==> config.mk <==
export PLATFORM = asap7
export DESIGN_NAME = uart_tx_fifo
export DESIGN_NICKNAME = d
export VERILOG_FILES = /design/src/rtl/uart_tx_fifo.sv
export SDC_FILE = /design/constraint.sdc
export NUM_CORES = 1
export LEC_CHECK = 0
export BUFFER_PORTS_ARGS = -buffer_cell BUFx2_ASAP7_75t_R
export CAP_MARGIN = 0
export CELL_PAD_IN_SITES_DETAIL_PLACEMENT = 0
export CELL_PAD_IN_SITES_GLOBAL_PLACEMENT = 2
export CORE_MARGIN = 1.2
export CORE_UTILIZATION = 31
export CORNER = TC
export DETAILED_ROUTE_END_ITERATION = 7
export GPL_TIMING_DRIVEN = 1
export PLACE_DENSITY = 0.62
export SLEW_MARGIN = 15
export SYNTH_ARGS = -nofsm -noshare
export SYNTH_HDL_FRONTEND = slang
export SYNTH_SLANG_ARGS = --single-unit
==> constraint.sdc <==
# times in ps, capacitances in fF
create_clock -name clk_i -period 580 [get_ports clk_i]
set_input_delay 29 -clock clk_i [delete_from_list [all_inputs] [get_ports clk_i]]
set_output_delay 29 -clock clk_i [all_outputs]
set_load 1 [all_outputs]
==> src/rtl/uart_tx_fifo.sv <==
`default_nettype none
// ============================================================================
//  Module   : uart_tx_fifo
//  Purpose  : Buffered 8N1 UART transmitter. Bytes enter through a
//             valid/ready handshake, queue in a FIFO and are shifted out
//             LSB first on a registered serial line. Queued frames are sent
//             with no idle gap between them.
//  Ports    : clk_i        - system clock, rising edge
//             rst_i        - synchronous active-high reset
//             tx_data_i    - byte to enqueue
//             tx_valid_i   - tx_data_i valid this cycle
//             tx_ready_o   - FIFO can accept a byte this cycle
//             uart_tx_o    - serial line, idles high
//             busy_o       - frame in progress or FIFO non-empty
//             fifo_count_o - bytes queued, excluding the one being shifted
//  Revision : 1.0 - initial release
// ============================================================================
module uart_tx_fifo #(
  parameter int CLKS_PER_BIT = 234,
  parameter int FIFO_DEPTH   = 16
) (
  input  logic                          clk_i,
  input  logic                          rst_i,
  input  logic [7:0]                    tx_data_i,
  input  logic                          tx_valid_i,
  output logic                          tx_ready_o,
  output logic                          uart_tx_o,
  output logic                          busy_o,
  output logic [$clog2(FIFO_DEPTH):0]   fifo_count_o
);

  localparam int c_ptr_w  = $clog2(FIFO_DEPTH);
  localparam int c_cnt_w  = c_ptr_w + 1;
  // A one-cycle bit still needs a one-bit counter to keep widths legal.
  localparam int c_baud_w = (CLKS_PER_BIT > 1) ? $clog2(CLKS_PER_BIT) : 1;

  localparam logic [c_cnt_w-1:0]  c_depth     = c_cnt_w'(FIFO_DEPTH);
  localparam logic [c_baud_w-1:0] c_baud_last = c_baud_w'(CLKS_PER_BIT - 1);

  typedef enum logic [1:0] {
    S_IDLE  = 2'd0,
    S_START = 2'd1,
    S_DATA  = 2'd2,
    S_STOP  = 2'd3
  } state_t;

  state_t               r_state;
  logic [7:0]           r_mem [FIFO_DEPTH];
  logic [c_ptr_w-1:0]   r_wr_ptr;
  logic [c_ptr_w-1:0]   r_rd_ptr;
  logic [c_cnt_w-1:0]   r_count;
  logic [c_baud_w-1:0]  r_baud;
  logic [2:0]           r_bit_idx;
  logic [7:0]           r_shift;
  logic                 r_tx;

  logic                 w_push;
  logic                 w_pop;
  logic                 w_baud_last;
  logic                 w_not_empty;

  // Ready is gated by reset so a byte offered during reset is never taken.
  assign tx_ready_o  = !rst_i && (r_count != c_depth);
  assign w_push      = tx_valid_i && tx_ready_o;
  assign w_baud_last = (r_baud == c_baud_last);
  assign w_not_empty = (r_count != '0);

  // Pop either from idle, or on the last stop cycle so the next start bit
  // follows immediately with no idle gap.
  assign w_pop = w_not_empty &&
                 ((r_state == S_IDLE) || ((r_state == S_STOP) && w_baud_last));

  // --------------------------------------------------------------------------
  // FIFO storage: data array needs no reset, push is already blocked in reset.
  // --------------------------------------------------------------------------
  always_ff @(posedge clk_i) begin
    if (w_push) begin
      r_mem[r_wr_ptr] <= tx_data_i;
    end
  end

  always_ff @(posedge clk_i) begin
    if (rst_i) begin
      r_wr_ptr <= '0;
      r_rd_ptr <= '0;
      r_count  <= '0;
    end else begin
      if (w_push) begin
        r_wr_ptr <= r_wr_ptr + 1'b1;
      end
      if (w_pop) begin
        r_rd_ptr <= r_rd_ptr + 1'b1;
      end
      // Simultaneous push and pop leave the count unchanged.
      case ({w_push, w_pop})
        2'b10:   r_count <= r_count + 1'b1;
        2'b01:   r_count <= r_count - 1'b1;
        default: r_count <= r_count;
      endcase
    end
  end

  // --------------------------------------------------------------------------
  // Transmitter. The line register is loaded with the level of the state
  // being entered, so it changes on the same edge as the state.
  // --------------------------------------------------------------------------
  always_ff @(posedge clk_i) begin
    if (rst_i) begin
      r_state   <= S_IDLE;
      r_baud    <= '0;
      r_bit_idx <= '0;
      r_shift   <= '0;
      r_tx      <= 1'b1;
    end else begin
      case (r_state)
        S_IDLE: begin
          r_baud    <= '0;
          r_bit_idx <= '0;
          r_tx      <= 1'b1;
          if (w_pop) begin
            r_shift <= r_mem[r_rd_ptr];
            r_state <= S_START;
            r_tx    <= 1'b0;
          end
        end

        S_START: begin
          if (w_baud_last) begin
            r_baud    <= '0;
            r_bit_idx <= '0;
            r_state   <= S_DATA;
            r_tx      <= r_shift[0];
          end else begin
            r_baud <= r_baud + 1'b1;
          end
        end

        S_DATA: begin
          if (w_baud_last) begin
            r_baud <= '0;
            if (r_bit_idx == 3'd7) begin
              r_state <= S_STOP;
              r_tx    <= 1'b1;
            end else begin
              r_bit_idx <= r_bit_idx + 1'b1;
              r_shift   <= {1'b0, r_shift[7:1]};
              r_tx      <= r_shift[1];
            end
          end else begin
            r_baud <= r_baud + 1'b1;
          end
        end

        S_STOP: begin
          if (w_baud_last) begin
            r_baud <= '0;
            if (w_pop) begin
              r_shift <= r_mem[r_rd_ptr];
              r_state <= S_START;
              r_tx    <= 1'b0;
            end else begin
              r_state <= S_IDLE;
              r_tx    <= 1'b1;
            end
          end else begin
            r_baud <= r_baud + 1'b1;
          end
        end

        default: begin
          r_state <= S_IDLE;
          r_baud  <= '0;
          r_tx    <= 1'b1;
        end
      endcase
    end
  end

  assign uart_tx_o    = r_tx;
  assign busy_o       = (r_state != S_IDLE) || w_not_empty;
  assign fifo_count_o = r_count;

endmodule
`default_nettype wire

# Word-level counts from Yosys, hierarchy flattened
# Memories as Yosys holds them, arrays and structs flattened. A register that Yosys moved wholly into a read port is not among the register bits.
# Cells that the tools add are included.
[totals]
wordCells = 76
memories = 1
input_bits = 11
regBits = 35
ram_bits = 128
[memory_table]
columns = ["name", "words", "word_bits", "rd", "rd_ports_with_merged_regs", "wr", "line", "text"]
rows = [
  ["r_mem", 16, 8, 1, 1, 1, "48", "logic [7:0] r_mem [FIFO_DEPTH];"],
]
[classes]
n_addsub = 6
reduce_logical = 18
eq_ne = 14
n_mux = 29
[ops]
columns = ["op", "n"]
rows = [
  ["$mux 8", 5],
  ["$pmux 8 s3", 1],
  ["$pmux 8 s2", 1],
  ["$ne 2x2->1 const B", 6],
  ["$mux 2", 5],
  ["$pmux 5 s2", 1],
  ["$mux 3", 3],
  ["$pmux 3 s3", 1],
  ["$add 4x1->4 const B", 2],
  ["$add 8x1->8 const B", 1],
  ["$eq 8x8->1 const B", 1],
  ["$mux 1", 8],
  ["$mux 4", 2],
  ["$pmux 2 s4", 1],
  ["$reduce_and 4->1", 2],
  ["$eq 2x2->1 const B", 3],
  ["$reduce_bool 3->1", 2],
  ["$add 5x1->5 const B", 1],
  ["$ne 5x5->1 const B", 1],
  ["$reduce_and 5->1", 1],
  ["$reduce_bool 5->1", 1],
  ["$sub 5x1->5 const B", 1],
  ["$eq 2x1->1 const B", 2],
  ["$logic_and 1x1->1", 4],
  ["other kinds (9)", 11],
]

# Depth between registers and ports, before layout
# Gate-level depths: netlist (run 1).
[logic_depth]
depth_word = 7
mapped_depth = 11

# Worst setup path after synthesis (run 1)
# OpenSTA, ideal clock, no wires.
[synth_path]
kind = "reg2reg"
from = "register r_count[2], in the netlist fifo_count_o[2]"
to = "register r_count[3], in the netlist fifo_count_o[3]"
stages_incl_launch_ff = 12
arrival_time_ps = 345.7
synth_period_minus_slack_ps = 365.2
slack_ps = 214.8
cell_sequence = "DFFHQNx1 -> AND5x1 -> NOR2x1 -> OA211x2 -> BUFx6f -> FAx1 -> INVx1 -> FAx1 -> INVx1 -> OR3x1 -> NAND2x1 -> AO21x1"
[synth_via]
elab_chain_cells = 5
[synth_rtl]
columns = ["element", "line", "text"]
rows = [
  ["from (decl)", "51", "logic [c_cnt_w-1:0] r_count;"],
  ["from (signal assigned)", "96", "2'b10: r_count <= r_count + 1'b1;"],
  ["from (signal assigned)", "97", "2'b01: r_count <= r_count - 1'b1;"],
  ["from (signal assigned)", "98", "default: r_count <= r_count;"],
  ["$ne 5x5->1", "63", "assign tx_ready_o = !rst_i && (r_count != c_depth);"],
  ["$logic_and 1x1->1", "63", ""],
  ["$logic_and 1x1->1", "64", "assign w_push = tx_valid_i && tx_ready_o;"],
  ["$eq 2x1->1 or $eq 2x2->1 (tied branches)", "95", "case ({w_push, w_pop})"],
  ["$pmux 5 s2 or $reduce_bool 2->1 (tied branches)", "-", ""],
]
# Parallel ways exist; a longest one is shown, timed or not.
# A chain may end at the register's enable or synchronous reset.

# Final worst setup path (run 1)
[layout_path]
from = "register r_state[1]"
to = "register r_count[3], in the netlist fifo_count_o[3]"
[layout_via]
elab_chain_cells = 6
[layout_rtl]
columns = ["element", "line", "text"]
rows = [
  ["from (decl)", "47", "state_t r_state;"],
  ["from (signal assigned)", "109", "r_state <= S_IDLE;"],
  ["from (signal assigned)", "122", "r_state <= S_START;"],
  ["from (signal assigned)", "131", "r_state <= S_DATA;"],
  ["$eq 2x2->1", "71", "((r_state == S_IDLE) || ((r_state == S_STOP) && w_baud_last));"],
  ["$logic_and 1x1->1", "71", ""],
  ["$logic_or 1x1->1 *", "71", ""],
  ["$logic_and 1x1->1 *", "70", "assign w_pop = w_not_empty &&"],
  ["$eq 2x1->1 or $eq 2x2->1 (tied branches)", "95", ""],
  ["$pmux 5 s2 or $reduce_bool 2->1 (tied branches)", "-", ""],
]
# Mark *: on every way between the ends. The rest lies on a longest branch, timed or not.

==> run summary, run 1 <==
adder-cell share of the synthesized area = 0.003566
Max Clock Freq = 2578 MHz
Tot Pwr = 1144 uW
M4 wire len = 100 um
Vias/cell = 6.957
shortest clock period the worst path allows after layout = 387.8 ps
reg-to-reg critical path startpoint = r_state[1]
FF/Latch Area = 48.73 sq um
Critical Path Start = r_state[1]
Syn Inst Count = 895
DR DRC count = 0
relative slew slack = 0.4181
chip height = 21.62 um
GRT Residual Overflow = 0
TritonCTS clock tree = done
Avg Synthesized Cell Area = 0.1279 sq um
area of the multi-input gates = 56.40 sq um
Mapped Nets = 908
worst-margin pin slew = 186.2 ps
kind of critical path = reg -> reg
setup tns final = 0 ps
fin cells = 1040
GR Util All Layers = 0.06468
min-delay src = tx_data_i[7]
Ports = 19
Placed Instance Area = 114.8 sq um
num rows = 70
share of the synthesized area in the top cell type = 0.4254
initial core utilization = 0.3159
H-Tree Depth = 4
M2 WL = 1146 um
number of global-route vias before repair = 6541
Yosys top cell by area = DFFHQNx1
status = complete, no violations
Worst Skew = 5.676 ps
Leak = 0.1053 uW
M3 wire length = 1157 um
Worst Reg-to-Reg Cells = 10
ratio of cells with drive above 1 in the final layout = 0.2278
min-delay worst type = in -> reg
final core utilization = 0.3330
Final period util = 0.6687
complex-gate fraction of the synthesized area = 0.2163
Port Buffers = 18
Routed Antenna Nets = 0
Pre-antenna DRT Iters = 4
Synth area leaders = DFFHQNx1, NOR2x1, AO21x1
Routed WL per cell = 2.343 um
maximum fanout along the worst path = 14
Hold Path Depth = 3
worst ir drop on vdd = 0.003044 V
Skew-Pair Late Insertion Delay = 86 ps
setup violators final = 0
Core Area = 362.3 sq um
Max Slew Vio Count = 0
Num Clock Sinks = 167
Seq/Total Area, Yosys = 0.4254
number of max-cap violations = 0
largest net degree at the start of global routing = 86
drt initial violations = 214
FILL cells = 1748
# Post-CTS Setup Buffers = 0
HPWL Detailed = 1526 um
Worst setup EP type = flop
RSZ-0062 raised after global routing = false
Clock transition at path regs = 17 ps
clk buf depth = 2
first-pass GRT wire length = 3681 um
CTS Buf Count = 17
final hold violation count = 0
die area = 467.2 sq um
drt total wl = 2437 um
routability cong. = 0.5369
clock root buffer = BUFx4
antenna cells = 0
Inst Count DP = 998
XOR/XNOR Fraction of Synth Area = 0.01134
critical path launch point type = flop
Required @ worst endpoint = 660 ps
post-synthesis cell type count = 40
mapped cell area = 114.5 sq um
Vias = 7235
Ys Warns = 1
Seq cells post-synth = 167
synthesis-to-layout area growth = 5.388%
simple-gate share of the synthesized area = 0.2615
Final Instance Area = 120.6 sq um
largest family of logic cells by synthesized area = simple AND/OR/NAND/NOR gates
Nets = 901
pwr/cell area = 9485 nW/um^2
die width = 21.62 um
Crit path arrival time = 467 ps
==> worst max-delay path: stages, from the launching register on <==
cell,delay [ps]
DFFHQNx1,91
XOR2x2,51
NOR2x1,16
OA211x2,50
FAx1,30
INVx1,22
FAx1,30
INVx1,13
OR3x1,33
AND4x1,20
AO21x1,22
==> state kept, by name, indices dropped and copies added, names as in the netlist, named ones only <==
| signal | count |
|---|---|
| fifo_count_o | 5 |
| r_bit_idx | 3 |
| r_rd_ptr | 4 |
| r_baud | 8 |
| r_mem | 128 |
| r_shift | 8 |
| r_state | 2 |
| uart_tx_o | 1 |
| r_wr_ptr | 4 |
==> power by group <==
part	internal (uW)	leakage (uW)	switching [uW]
clock	161	0.00705	130
sequential	426	0.0365	40.5
combinational	197	0.0617	190
total	784	0.105	360
==> cells by family (layout without fill, tap and decap cells) <==
kind of cell,Yosys count,count (layout)
adders and majority gates,2,2
xor gates and xnor gates,8,8
and+or+nand+nor,329,329
buffers and inverters,148,153
AOI/OAI and AO/OA,241,241
DFF,167,167
==> metrics by stage <==
stage	hold slack, ps	setup slack (ps)
after floorplan	37.20	214.8
final	7.114	192.2
after CTS	5.171	193.2
after global placement	53.10	194.5
after global routing	4.891	173.8
after detailed placement	53.31	192.4
==> repair_timing <==
action                    4_1_cts  5_1_grt
gates resized for setup         0        0
hold buffers                   11        0
hold endpoints to repair      131        0
==> cells in the final DEF, fill, tap and decap left out, drive strengths merged <==
cell	instances
INV	95
OAI21	4
OA21	16
OA211	66
OA33	7
XOR2	4
XNOR2	4
AOI211	2
DFFHQN	167
NOR2	136
NAND3	1
AO221	7
OR2	5
AOI21	5
AND2	25
AND4	4
FA	2
AND3	35
OR3	24
AND5	2
AO211	1
OR5	2
BUF	58
OR4	9
AO32	2
AO21	131
NAND2	86
==> synth_stat cells (all sizes together) <==
library cell / count
NAND3: 1
AO32: 2
NAND2: 86
AO21: 131
XNOR2: 4
DFFHQN: 167
AND2: 25
OR4: 9
AOI211: 2
AOI21: 5
OR5: 2
OA33: 7
OA21: 16
AO221: 7
AND3: 35
FA: 2
NOR2: 136
BUF: 58
OAI21: 4
XOR2: 4
OR2: 5
AO211: 1
AND4: 4
OA211: 66
AND5: 2
INV: 90
OR3: 24
==> path summary, 6_finish.rpt <==
kind / endpoint / slack [ps]
max: fifo_count_o[3] / 192
min: r_mem[8][7] / 7
max reg2reg: fifo_count_o[3] / 192
min reg2reg: flop / 51
==> metal layers <==
| layer | global-route usage | share of wire |
|---|---|---|
| M2 | 0.1567 | 0.47 |
| M3 | 0.1264 | 0.47 |
| M4 | 0.01751 | 0.041 |
| M5 | 0.01402 | 0.013 |
| M6 | 0 | 0 |
| M7 | 0 | 0 |
==> cell type report <==
class | count | share of cell area
multi-input cells | 580 | 0.4675
repair buffers | 32 | 0.02067
inverters | 90 | 0.03275
well taps | 140 | 0.03384
clock inverters | 5 | 0.003505
clock buffers | 26 | 0.03783
flip-flops and latches | 167 | 0.4039
No activity file was read; power rests on OpenSTA's default activity.
==> inputs of run 2 (changes only) <==
Settings changed: ABC_AREA set to 1.
Clock period 580 ps to 382 ps, I/O delays scaled along.
==> run 2 against run 1 <==
  * Area after synthesis rose by 12%
  * Largest cell class unchanged
  * Synthesized cell count increased by 13%
  * Non-clock buffer count increased by 58
==> run summary, run 2 <==
status = complete, no violations (unchanged)
M2 WL = 1304 um (was 1146 um)
Largest register FFs = 128 (unchanged)
RR Endpoint = fifo_count_o[3] (unchanged)
Clock transition at path regs = 17 ps (about the same)
Final WS setup = 24.07 ps (was 192.2 ps)
FILL cells = 1957 (was 1748)
TritonCTS clock tree = done (unchanged)
Syn Inst Count = 1012 (was 895)
Leak = 0.1244 uW (was 0.1053 uW)
Num Clock Sinks = 167 (unchanged)
Max Clock Freq = 2794 MHz (was 2578 MHz)
asr flop ratio synth = 0 (unchanged)
Nets = 1062 (was 901)
clk buf depth = 2 (unchanged)
RSZ-0062 raised after global routing = false (unchanged)
die area = 518.7 sq um (was 467.2 sq um)
synthesis-to-layout area growth = 6.798% (was 5.388%)
most frequent cell after synthesis = DFFHQNx1 (unchanged)
CTS Buf Count = 17 (unchanged)
Routed Antenna Nets = 0 (unchanged)
Yosys top cell by area = DFFHQNx1 (unchanged)
Worst setup EP type = flop (unchanged)
final core utilization = 0.3388 (was 0.3330)
largest net degree at the start of global routing = 74 (was 86)
clock root buffer = BUFx4 (unchanged)
Placed Instance Area = 128.7 sq um (was 114.8 sq um)
Ys Warns = 1 (unchanged)
M4 wire len = 100 um (unchanged)
relative slew slack = 0.4116 (was 0.4181)
main flop type after synthesis = DFFHQNx1 (unchanged)
worst-margin pin slew = 188.3 ps (was 186.2 ps)
FF/Latch Area = 48.73 sq um (unchanged)
M3 wire length = 1294 um (was 1157 um)
Skew-Pair Late Insertion Delay = 94 ps (was 86 ps)
min-delay src = tx_valid_i (was tx_data_i[7])
routability cong. = 0.5221 (was 0.5369)
num rows = 74 (was 70)
initial core utilization = 0.3172 (was 0.3159)
shortest clock period the worst path allows after layout = 357.9 ps (was 387.8 ps)
Core Area = 405.7 sq um (was 362.3 sq um)
maximum fanout along the worst path = 3 (was 14)
Required @ worst endpoint = 465 ps (was 660 ps)
setup tns final = 0 ps (unchanged)
Seq cells post-synth = 167 (unchanged)
Worst Skew = 12.98 ps (was 5.676 ps)
Avg Synthesized Cell Area = 0.1272 sq um (was 0.1279 sq um)
top routing layer in use = M5 (unchanged)
Vias/cell = 6.631 (was 6.957)
first-pass GRT wire length = 4118 um (was 3681 um)
kind of critical path = reg -> reg (unchanged)
Mapped Nets = 1025 (was 908)
minimum setup slack after placement = 26.11 ps (was 192.4 ps)
final hold violation count = 0 (unchanged)
mapped cell area = 128.7 sq um (was 114.5 sq um)
critical path launch point type = flop (unchanged)
number of max-cap violations = 0 (unchanged)
worst hold path endpoint = r_wr_ptr[1] (was r_mem[8][7])
antenna cells = 0 (unchanged)
Final period util = 0.9370 (was 0.6687)
HPWL Detailed = 1778 um (was 1526 um)
worst ir drop on vdd = 0.004200 V (was 0.003044 V)
Vias = 8023 (was 7235)
Seq/Total Area, Yosys = 0.3784 (was 0.4254)
largest registers = r_mem: 128 flops, r_baud: 8 flops, r_shift: 8 flops (unchanged)
ratio of cells with drive above 1 in the final layout = 0.2599 (was 0.2278)
GRT Residual Overflow = 0 (unchanged)
GR Util All Layers = 0.06631 (was 0.06468)
Ports = 19 (unchanged)
drt total wl = 2737 um (was 2437 um)
share of the synthesized area in the top cell type = 0.3784 (was 0.4254)
chip height = 22.77 um (was 21.62 um)
most frequent cells in the layout = DFFHQNx1, NAND2x1, INVx1 (was DFFHQNx1, NOR2x1, AO21x1)
min-delay worst type = in -> reg (unchanged)
reg-to-reg critical path startpoint = r_state[1] (unchanged)
Pre-antenna DRT Iters = 2 (was 4)
area of the multi-input gates = 65.20 sq um (was 56.40 sq um)
Synth area leaders = DFFHQNx1, NAND2x1, OAI21x1 (was DFFHQNx1, NOR2x1, AO21x1)
# Post-CTS Setup Buffers = 0 (unchanged)
Crit path arrival time = 441 ps (was 467 ps)
Post-synth top cells = DFFHQNx1, NAND2x1, INVx1 (was DFFHQNx1, NOR2x1, AO21x1)
die width = 22.77 um (was 21.62 um)
Final Instance Area = 137.4 sq um (was 120.6 sq um)
post-synthesis cell type count = 29 (was 40)
Largest Register = r_mem (unchanged)
Hold Path Depth = 5 (was 3)
setup violators final = 0 (unchanged)
H-Tree Depth = 4 (unchanged)
DR DRC count = 0 (unchanged)
Max Slew Vio Count = 0 (unchanged)
r2r setup slk = 24 ps (was 192 ps)
Port Buffers = 18 (unchanged)
pwr/cell area = 14580 nW/um^2 (was 9485 nW/um^2)
Routed WL per cell = 2.262 um (was 2.343 um)
drt initial violations = 89 (was 214)
number of global-route vias before repair = 7228 (was 6541)
commonest non-fill, non-tap cell in the layout = DFFHQNx1 (unchanged)
Worst Reg-to-Reg Cells = 12 (was 10)
-- run 2: power by group --
group          switching [uW]  internal, uW  total (uW)  leakage [uW]
registers                48.5           651         699        0.0373
logic                     444           334         778        0.0780
clock network             200           326         526       0.00911
-- run 2: cell families after synthesis --
logic type               share of synthesized area
adder cells (fa/ha/maj)                   0.003172
buffers and inverters                       0.1153
flip-flops                                  0.3784
AND/OR/NAND/NOR                             0.2147
AO/OA/AOI/OAI                               0.2809
XOR/XNOR                                  0.007478
-- run 2: area by class of cell --
class | instances | share of cell area
clock buffers | 30 | 0.04371
clock inverters | 2 | 0.001061
inverters | 130 | 0.04159
multi-input cells | 643 | 0.4744
flip-flops and latches | 167 | 0.3546
well taps | 148 | 0.03140
repair buffers | 90 | 0.05326
-- run 2: worst max path at each step --
stage               start         endpoint  slack [ps]
4_1_cts         r_baud[6]  fifo_count_o[3]          25
6_report       r_state[1]  fifo_count_o[3]          24
5_1_grt        r_state[0]  fifo_count_o[3]           9
3_5_place_dp    r_baud[6]  fifo_count_o[3]          26
3_3_place_gp   r_state[1]  fifo_count_o[3]          29
2_1_floorplan  r_state[1]  fifo_count_o[3]           7
-- run 2: metal layers --
| layer | global-route usage | vias up |
|---|---|---|
| M1 | - | 3317 |
| M2 | 0.1641 | 4497 |
| M3 | 0.1279 | 180 |
| M4 | 0.01619 | 29 |
| M5 | 0.01460 | 0 |
| M6 | 0 | 0 |
| M7 | 0 | - |
-- run 2: worst max-delay path, cell delays in order, from the launching register on --
cell and delay, ps:
DFFHQNx1 57, XNOR2x2 42, INVx1 18, AOI21x1 18
NAND2x2 19, NOR2x1 25, FAx1 29, INVx1 26
FAx1 29, XNOR2x2 43, NAND2x1 13, OA21x2 24
NOR2x1 9
-- run 2: stage by stage --
stage                     hold WS, ps  cells  power [uW]
after global routing            2.003   1210        2078
after detailed placement        51.97   1142        1496
after floorplan                 29.94   1012        1392
after CTS                      0.8001   1208        2024
final                           6.925   1210        2003
after global placement          52.18   1142        1499
-- run 2: timing repair --
action,CTS,global route
gates resized for setup,0,0
hold endpoints to repair,56,8
hold buffers,34,2
==> inputs of run 3 (changes only) <==
Settings changed: CORE_UTILIZATION 31 to 33, PLACE_DENSITY 0.62 to 0.65.
==> run 3 against run 2 <==
  * Total power decreased by 4.1%
  * First-iteration DRC count grew 37%
  * Design area is 1.3% lower
  * Sequential share of layout area is 0.46 points higher
  * Combinational power about the same
  * Flip-flop and latch count unchanged
  * Clock skew down 6.7 ps
  * Non-clock buffer count down 8
  * Die area down 5.4%
  * Critical path type unchanged
  * Largest cell class unchanged
==> run summary, run 3 (synthesis gave the netlist of run 2 again) <==
HPWL Detailed = 1774 um (was 1778 um)
M2 WL = 1262 um (was 1304 um)
Core Area = 382.1 sq um (was 405.7 sq um)
number of max-cap violations = 0 (unchanged)
num rows = 72 (was 74)
H-Tree Depth = 4 (unchanged)
Seq pwr share = 0.363 (was 0.349)
# Post-CTS Setup Buffers = 0 (unchanged)
Largest Register = r_mem (unchanged)
Final period util = 0.9296 (was 0.9370)
Num Clock Sinks = 167 (unchanged)
Pre-antenna DRT Iters = 4 (was 2)
Switching Fraction = 0.3602 (was 0.3456)
P_sw = 692.1 uW (was 692.4 uW)
Final Instance Area = 135.7 sq um (was 137.4 sq um)
maximum fanout along the worst path = 3 (unchanged)
number of global-route vias before repair = 7244 (was 7228)
M3 wire length = 1324 um (was 1294 um)
Port Buffers = 18 (unchanged)
most frequent cells in the layout = DFFHQNx1, NAND2x1, INVx1 (unchanged)
antenna cells = 0 (unchanged)
relative slew slack = 0.4822 (was 0.4116)
GR Util All Layers = 0.07048 (was 0.06631)
clk buf depth = 2 (unchanged)
Largest register FFs = 128 (unchanged)
M4 wire len = 101 um (was 100 um)
kind of critical path = reg -> reg (unchanged)
worst-margin pin slew = 165.7 ps (was 188.3 ps)
TritonCTS clock tree = done (unchanged)
GRT Residual Overflow = 0 (unchanged)
first-pass GRT wire length = 4178 um (was 4118 um)
Routed Antenna Nets = 0 (unchanged)
Crit path arrival time = 434 ps (was 441 ps)
FF/Latch Area = 48.73 sq um (unchanged)
post-CTS sizing = 0 (unchanged)
pwr/cell area = 14160 nW/um^2 (was 14580 nW/um^2)
clock power share = 0.232 (was 0.263)
setup tns final = 0 ps (unchanged)
Vias/cell = 6.689 (was 6.631)
clock root buffer = BUFx4 (unchanged)
synthesis-to-layout area growth = 5.438% (was 6.798%)
status = complete, no violations (unchanged)
ratio of cells with drive above 1 in the final layout = 0.2543 (was 0.2599)
critical path launch point type = flop (unchanged)
Clock transition at path regs = 16 ps (was 17 ps)
drt total wl = 2720 um (was 2737 um)
routability cong. = 0.5303 (was 0.5221)
cts hold-fix bufs = 27 (was 34)
die width = 22.15 um (was 22.77 um)
Routed WL per cell = 2.270 um (was 2.262 um)
RSZ-0062 raised after global routing = false (unchanged)
Vias = 8013 (was 8023)
final hold violation count = 0 (unchanged)
Logic pwr share = 0.406 (was 0.388)
commonest non-fill, non-tap cell in the layout = DFFHQNx1 (unchanged)
largest net degree at the start of global routing = 74 (unchanged)
shortest clock period the worst path allows after layout = 355.1 ps (was 357.9 ps)
Placed Instance Area = 128.7 sq um (about the same)
Nets = 1054 (was 1062)
DR DRC count = 0 (unchanged)
worst ir drop on vdd = 0.004434 V (was 0.004200 V)
Internal = 1229 uW (was 1311 uW)
Required @ worst endpoint = 461 ps (was 465 ps)
largest registers = r_mem: 128 flops, r_baud: 8 flops, r_shift: 8 flops (unchanged)
chip height = 22.15 um (was 22.77 um)
area of the multi-input gates = 65.20 sq um (unchanged)
initial core utilization = 0.3368 (was 0.3172)
CTS Buf Count = 17 (unchanged)
Worst setup EP type = flop (unchanged)
min-delay worst type = in -> reg (unchanged)
Max Slew Vio Count = 0 (unchanged)
Skew-Pair Late Insertion Delay = 87 ps (was 94 ps)
drt initial violations = 122 (was 89)
die area = 490.5 sq um (was 518.7 sq um)
Worst Skew = 6.258 ps (was 12.98 ps)
FILL cells = 1897 (was 1957)
setup violators final = 0 (unchanged)
Leak = 0.1220 uW (was 0.1244 uW)
Max Clock Freq = 2816 MHz (was 2794 MHz)
Ports = 19 (unchanged)
run 3: per-stage QoR:
stage          hold slack [ps]  total power, uW  utilization  setup WS (ps)  instances
3_3_place_gp             53.92             1500       0.3368          27.31       1139
3_5_place_dp             53.99             1497       0.3368          25.31       1139
4_1_cts                 0.4791             1940       0.3551          25.25       1198
6_report                 4.719             1922       0.3551          26.88       1198
2_1_floorplan            29.94             1392            -          6.623       1012
5_1_grt                 0.4782             1998       0.3551          9.062       1198
run 3: critical path, cell delays in order (launching register included):
cell	delay, ps
DFFHQNx1	57
XNOR2x2	42
INVx1	17
AOI21x1	18
NAND2x2	18
NOR2x1	24
FAx1	29
INVx1	26
FAx1	29
XNOR2x2	43
NAND2x1	13
OA21x2	23
NOR2x1	9
run 3: cell type report:
cell class / count / share of cell area
flip-flops and latches: 167 / 0.3591
well taps: 144 / 0.03095
multi-input cells: 643 / 0.4806
clock inverters: 6 / 0.003224
clock buffers: 26 / 0.03385
repair buffers: 82 / 0.05018
inverters: 130 / 0.04212
run 3: path summary, 6_finish.rpt:
kind | startpoint | end | slack (ps) | depth (start not counted)
max | r_state[1] | fifo_count_o[3] | 27 | 12
min | tx_data_i[5] | r_mem[7][5] | 5 | 4
max reg2reg | r_state[1] | fifo_count_o[3] | 27 | 12
min reg2reg | r_bit_idx[1] | r_bit_idx[1] | 53 | 1
run 3: layer usage:
| layer | up-vias | part of all wire | track usage |
|---|---|---|---|
| M1 | 3301 | - | - |
| M2 | 4484 | 0.46 | 0.1741 |
| M3 | 206 | 0.49 | 0.1397 |
| M4 | 22 | 0.037 | 0.01600 |
| M5 | 0 | 0.012 | 0.01223 |
| M6 | 0 | 0 | 0 |
| M7 | - | 0 | 0 |
run 3: power groups by stage:
stage,Clock (uW),Combinational [uW],Sequential [uW]
final,445,779,697
after detailed placement,0,781,716
after global placement,0,784,716
after CTS,453,789,698
after floorplan,0,682,711
after global routing,471,826,701
